File: src/rtl/alu_pkg.sv
// Shared ALU definitions: data-width default, opcode type/encodings and the
// stored flag record used by the result buffer.
package alu_pkg;

  localparam int ALU_DATA_W = 32;

  typedef logic [3:0] alu_opcode_t;

  localparam alu_opcode_t OP_NOP = 4'h0;
  localparam alu_opcode_t OP_ADD = 4'h1;
  localparam alu_opcode_t OP_SUB = 4'h2;
  localparam alu_opcode_t OP_AND = 4'h3;
  localparam alu_opcode_t OP_OR  = 4'h4;
  localparam alu_opcode_t OP_XOR = 4'h5;
  localparam alu_opcode_t OP_SHL = 4'h6;
  localparam alu_opcode_t OP_SHR = 4'h7;

  typedef struct packed {
    logic carry;
    logic zero;
    logic negative;
  } alu_flags_t;

endpackage

File: src/rtl/alu_flag_gen.sv
// Combinational flag derivation from a DATA_W+1 bit ALU result whose MSB is
// the carry/borrow.
module alu_flag_gen
  import alu_pkg::*;
#(
  parameter int DATA_W = ALU_DATA_W
) (
  input  logic [DATA_W:0] result,
  output logic            carry,
  output logic            zero,
  output logic            negative
);

  assign carry    = result[DATA_W];
  assign zero     = (result[DATA_W-1:0] == '0);
  assign negative = result[DATA_W-1];

endmodule

File: src/rtl/alu_result_buffer.sv
// FIFO of ALU results with flags captured at push time. Defining
// ALU_RESULT_STATS_EN adds saturating carry-push and input-stall counters.
module alu_result_buffer
  import alu_pkg::*;
#(
  parameter int DEPTH  = 4,
  parameter int DATA_W = ALU_DATA_W
) (
  input  logic                     clock,
  input  logic                     reset_n,
  input  logic                     in_valid,
  output logic                     in_ready,
  input  logic [DATA_W:0]          in_result,
  input  alu_opcode_t              in_opcode,
  output logic                     out_valid,
  input  logic                     out_ready,
  output logic [DATA_W-1:0]        out_data,
  output alu_opcode_t              out_opcode,
  output logic                     out_carry,
  output logic                     out_zero,
  output logic                     out_negative,
  output logic [$clog2(DEPTH):0]   count
`ifdef ALU_RESULT_STATS_EN
  ,
  output logic [15:0]              stat_carry_cnt,
  output logic [15:0]              stat_stall_cnt
`endif
);

  localparam int PW = $clog2(DEPTH);
  localparam int CW = PW + 1;

  logic [DATA_W-1:0] data_q  [DEPTH];
  alu_opcode_t       op_q    [DEPTH];
  alu_flags_t        flags_q [DEPTH];

  logic [PW-1:0] wr_ptr_q, wr_ptr_d;
  logic [PW-1:0] rd_ptr_q, rd_ptr_d;
  logic [CW-1:0] count_q, count_d;

  logic       full, empty, push, pop;
  alu_flags_t new_flags;

  alu_flag_gen #(.DATA_W(DATA_W)) u_flag_gen (
    .result   (in_result),
    .carry    (new_flags.carry),
    .zero     (new_flags.zero),
    .negative (new_flags.negative)
  );

  assign full  = (count_q == CW'(DEPTH));
  assign empty = (count_q == '0);
  // A full buffer refuses pushes even when the head is popped the same edge.
  assign push  = in_valid && !full;
  assign pop   = out_ready && !empty;

  always_comb begin
    wr_ptr_d = wr_ptr_q;
    rd_ptr_d = rd_ptr_q;
    count_d  = count_q;
    if (push) wr_ptr_d = wr_ptr_q + 1'b1;
    if (pop)  rd_ptr_d = rd_ptr_q + 1'b1;
    case ({push, pop})
      2'b10:   count_d = count_q + 1'b1;
      2'b01:   count_d = count_q - 1'b1;
      default: count_d = count_q;
    endcase
  end

  always_ff @(posedge clock) begin
    if (!reset_n) begin
      wr_ptr_q <= '0;
      rd_ptr_q <= '0;
      count_q  <= '0;
    end else begin
      wr_ptr_q <= wr_ptr_d;
      rd_ptr_q <= rd_ptr_d;
      count_q  <= count_d;
    end
  end

  // Storage is not reset; empty-gating below hides stale contents.
  always_ff @(posedge clock) begin
    if (reset_n && push) begin
      data_q[wr_ptr_q]  <= in_result[DATA_W-1:0];
      op_q[wr_ptr_q]    <= in_opcode;
      flags_q[wr_ptr_q] <= new_flags;
    end
  end

  assign in_ready     = !full;
  assign out_valid    = !empty;
  assign out_data     = empty ? '0 : data_q[rd_ptr_q];
  assign out_opcode   = empty ? '0 : op_q[rd_ptr_q];
  assign out_carry    = !empty && flags_q[rd_ptr_q].carry;
  assign out_zero     = !empty && flags_q[rd_ptr_q].zero;
  assign out_negative = !empty && flags_q[rd_ptr_q].negative;
  assign count        = count_q;

`ifdef ALU_RESULT_STATS_EN
  logic [15:0] carry_cnt_q, stall_cnt_q;

  always_ff @(posedge clock) begin
    if (!reset_n) begin
      carry_cnt_q <= '0;
      stall_cnt_q <= '0;
    end else begin
      if (push && new_flags.carry && carry_cnt_q != 16'hFFFF)
        carry_cnt_q <= carry_cnt_q + 16'd1;
      if (in_valid && full && stall_cnt_q != 16'hFFFF)
        stall_cnt_q <= stall_cnt_q + 16'd1;
    end
  end

  assign stat_carry_cnt = carry_cnt_q;
  assign stat_stall_cnt = stall_cnt_q;
`endif

endmodule

File: config.mk
export PLATFORM = ihp-sg13g2
export DESIGN_NAME = alu_result_buffer
export DESIGN_NICKNAME = d
export VERILOG_FILES = /design/src/rtl/alu_pkg.sv /design/src/rtl/alu_flag_gen.sv /design/src/rtl/alu_result_buffer.sv
export SDC_FILE = /design/constraint.sdc
export NUM_CORES = 1
export LEC_CHECK = 0
export BUFFER_PORTS_ARGS = -buffer_cell sg13g2_buf_2
export CORE_MARGIN = 20
export CORE_UTILIZATION = 47
export CTS_BUF_LIST = sg13g2_buf_4 sg13g2_buf_8 sg13g2_buf_16
export DETAILED_ROUTE_END_ITERATION = 10
export PLACE_DENSITY = 0.68
export SYNTH_ARGS = -nofsm -noshare
export SYNTH_HDL_FRONTEND = slang
export SYNTH_HIERARCHICAL = 1
export SYNTH_SLANG_ARGS = --single-unit
File: constraint.sdc
create_clock -name clock -period 1.7 [get_ports clock]
set_input_delay 0.34 -clock clock [delete_from_list [all_inputs] [get_ports clock]]
set_output_delay 0.34 -clock clock [all_outputs]
set_load 0.05 [all_outputs]
==> impl_results.md <==
* RR Startpoint: count[2]
* Max-slew violations at 0
* Max incr delay on CP at 0.22 ns
* Vias per inst at 5.59
* Slowest CP cell: mux4_1
* Synth unique cells at 27
* Via count at 4565
* WP data required at 1.36 ns
* Max-fanout violation count at 1
* Clk sinks at 165
* Iter 0 DRT Violations at 146
* Clk_skew at 0.00424 ns
* Dpl hpwl at 18.5 mm
* Routed Antenna Nets at 0
* RSZ-0062 raised after global routing: true
* Crit path time final at 1.62 ns
* CTS H-Tree Depth at 5
* CTS tree: built
* R2R Setup Slk at 0.32 ns
* WL final at 24.3 mm
* Initial antenna violation count at 0
* RR Endpoint: data_q[3][31]
* Max rail drop VDD at 0.0116 V
* Syn Area/Cell at 27.9 µm²
* Critical-path cell list: buf_4 > buf_8 > mux4_1 > and2_1 > buf_2
* Metal2 wire length at 13.3 mm
* Synth area leaders: dfrbpq_1, mux2_1, mux4_1
* Die area at 45000 µm²
* I/O pin count at 85
* Register bit total from synthesis at 165
* Final #Nets at 854
* Worst-Margin Slew at 0.295 ns
* Worst setup SP type: register
* Power Density at 714 nW/µm²
* Routed Metal3 length at 10.7 mm
* Die width at 212 µm
* Peak Freq at 0.616 GHz
* Detailed Routing Iterations Pass 1 at 4
* Congestion Overflow GR at 0
* Detail Route Metal4 WL at 256 µm
* Syn Std Cell Area at 13900 µm²
* Area Overhead vs Synth at 26.2%
* Hold Buf Count CTS at 0
* Fraction of layout cells with a size suffix above 1 at 21.6%
* Starting Density at 48.7%
* Hold EP: rd_ptr_q[0]
* Endpoints failing setup at 0
* Synth warnings at 4
* Most frequent cell after synthesis: dfrbpq_1
* WHS Path Cells at 2
* # port buffers at 84
* Vias in the first global route at 5284
* Syn Inst Count at 498
* CP Buf/Inv Count at 3
* Layout Cells excl Fill at 816
* Area taken by flip-flops and latches at 8080 µm²
* Critical Path End Type: output pin
* # fillers at 1352
* Status: complete, but fails checks
* Final Hold Fails at 0
* Final period util at 95.5%
* Number of well taps at 0
* Largest net degree at the start of global routing at 17
* Latest clock arrival within the worst-skew pair at 0.37 ns
* CP Max Fanout at 6
* Ant. Diodes at 0
* Setup TNS at 0 ns
* Clock transition at path regs at 0.03 ns
* Crit-path leading delay family: buffers and inverters
* Die height at 212 µm
* Worst hold-check path type: in2reg
* GP Congestion at 0.508
* Crit Path Class: reg2out
* Maximum capacitance violations at 0
* Hold WS at 0.177 ns
* Main synth FF type: dfrbpq_1
* Bufs on Longest Clock Path at 3
* Top-area cell type share of the netlist area at 58.1%
* Root Driver: buf_8
* Placed Cells at 762
* Failing checks: max-fanout violations
* Drt wl/cell at 29.8 µm
* Core Region at 28600 µm²
* Max_slew headroom at 88.2%
* Multi-input logic area at 5290 µm²
* First-pass GRT wire length at 37.6 mm
* CTS Buf Count at 49
* DR DRC count at 0
* Hold Startpoint: reset_n
* Critical path arrival at 1.28 ns
* Fin util at 61.4%
* Commonest cells in the netlist: dfrbpq_1, mux2_1, and2_1, mux4_1, buf_1
* Reg2Reg Depth at 5
* Rows at 44
* Lkg Pwr at 0.824 µW
* Total GRT Usage at 7.40%
* Synth area leader: dfrbpq_1
* Seq/Total Area, Yosys at 58.1%
==> layout make-up <==
class | count | area share, %
timing repair buffer | 141 | 8.11
sequential | 165 | 46.1
inverter | 5 | 0.155
clock inverter | 5 | 0.155
tie | 165 | 6.82
multi-input combinational | 286 | 30.1
clock buffer | 49 | 8.57
==> power by group <==
part           internal, µW  switching (µW)
logic                   917             630
registers              6580             347
clock network          2800            1260
==> placed cells by master, fill, tap and decap left out, types with 3 or more instances in the layout <==
cell | synthesis | layout
nor2_1 | 6 | 6
or4_1 | 3 | 3
buf_1 | 13 | 23
nand2_1 | 4 | 4
mux2_1 | 156 | 156
buf_2 | 11 | 97
and2_1 | 41 | 41
buf_16 | 0 | 16
buf_8 | 7 | 41
nand4_1 | 4 | 4
o21ai_1 | 4 | 4
mux4_1 | 39 | 39
tiehi | 1 | 165
nand3_1 | 5 | 5
nor4_2 | 8 | 8
inv_1 | 5 | 10
dfrbpq_1 | 165 | 164
xnor2_1 | 3 | 3
buf_4 | 10 | 13
==> routing by layer <==
layer	part of all wire, %	vias to the layer above	GRT usage, %
Metal1	-	2466	-
Metal2	55	2069	18.4
Metal3	44	30	11.8
Metal4	1.1	0	0.0592
Metal5	0	-	0
==> worst max-delay path by stage <==
stage               slack, ns            end  cells after the start
floorplan                0.14   out_data[25]                      5
global placement         0.25  data_q[2][26]                      6
detailed placement       0.24     op_q[2][3]                      6
CTS                     -0.02    out_data[1]                      5
global route           -0.009   out_data[20]                      5
finish                   0.08   out_data[20]                      5
==> cell families (layout without fill, tap and decap cells) <==
| family | Yosys count | after routing | synth area share [%] |
|---|---|---|---|
| mux | 195 | 195 | 31.0 |
| flops | 165 | 165 | 58.1 |
| simple gates | 80 | 80 | 6.08 |
| buf+inv | 46 | 200 | 3.82 |
| compound gates | 7 | 7 | 0.496 |
| xor+xnor | 4 | 4 | 0.417 |
| other cells | 1 | 165 | 0.0522 |
==> worst register-to-register path: stages, from the launching register on <==
cell	delay, ns
dfrbpq_1	0.20
nand2b_1	0.07
o21ai_1	0.26
or4_1	0.31
buf_2	0.22
mux2_1	0.19
==> metrics by stage <==
step           instance area (µm²)  power, µW  setup WS [ns]
2_1_floorplan                15100       8040          0.139
3_3_place_gp                 15900       8420          0.254
3_5_place_dp                 15900       8500          0.241
4_1_cts                      17500      12600        -0.0250
5_1_grt                      17600      12900       -0.00882
6_report                     17600      12500         0.0768
==> flip-flops by register name, summed over array words and instances (netlist names), named ones only <==
name      count
count         3
data_q      128
flags_q      12
op_q         16
rd_ptr_q      2
wr_ptr_q      2
==> what timing repair did <==
item,CTS,global route
setup buffers,0,0
setup endpoints to repair,31,34
gates resized for setup,11,16
gates cloned,0,0
No activity file was read; power rests on OpenSTA's default activity.
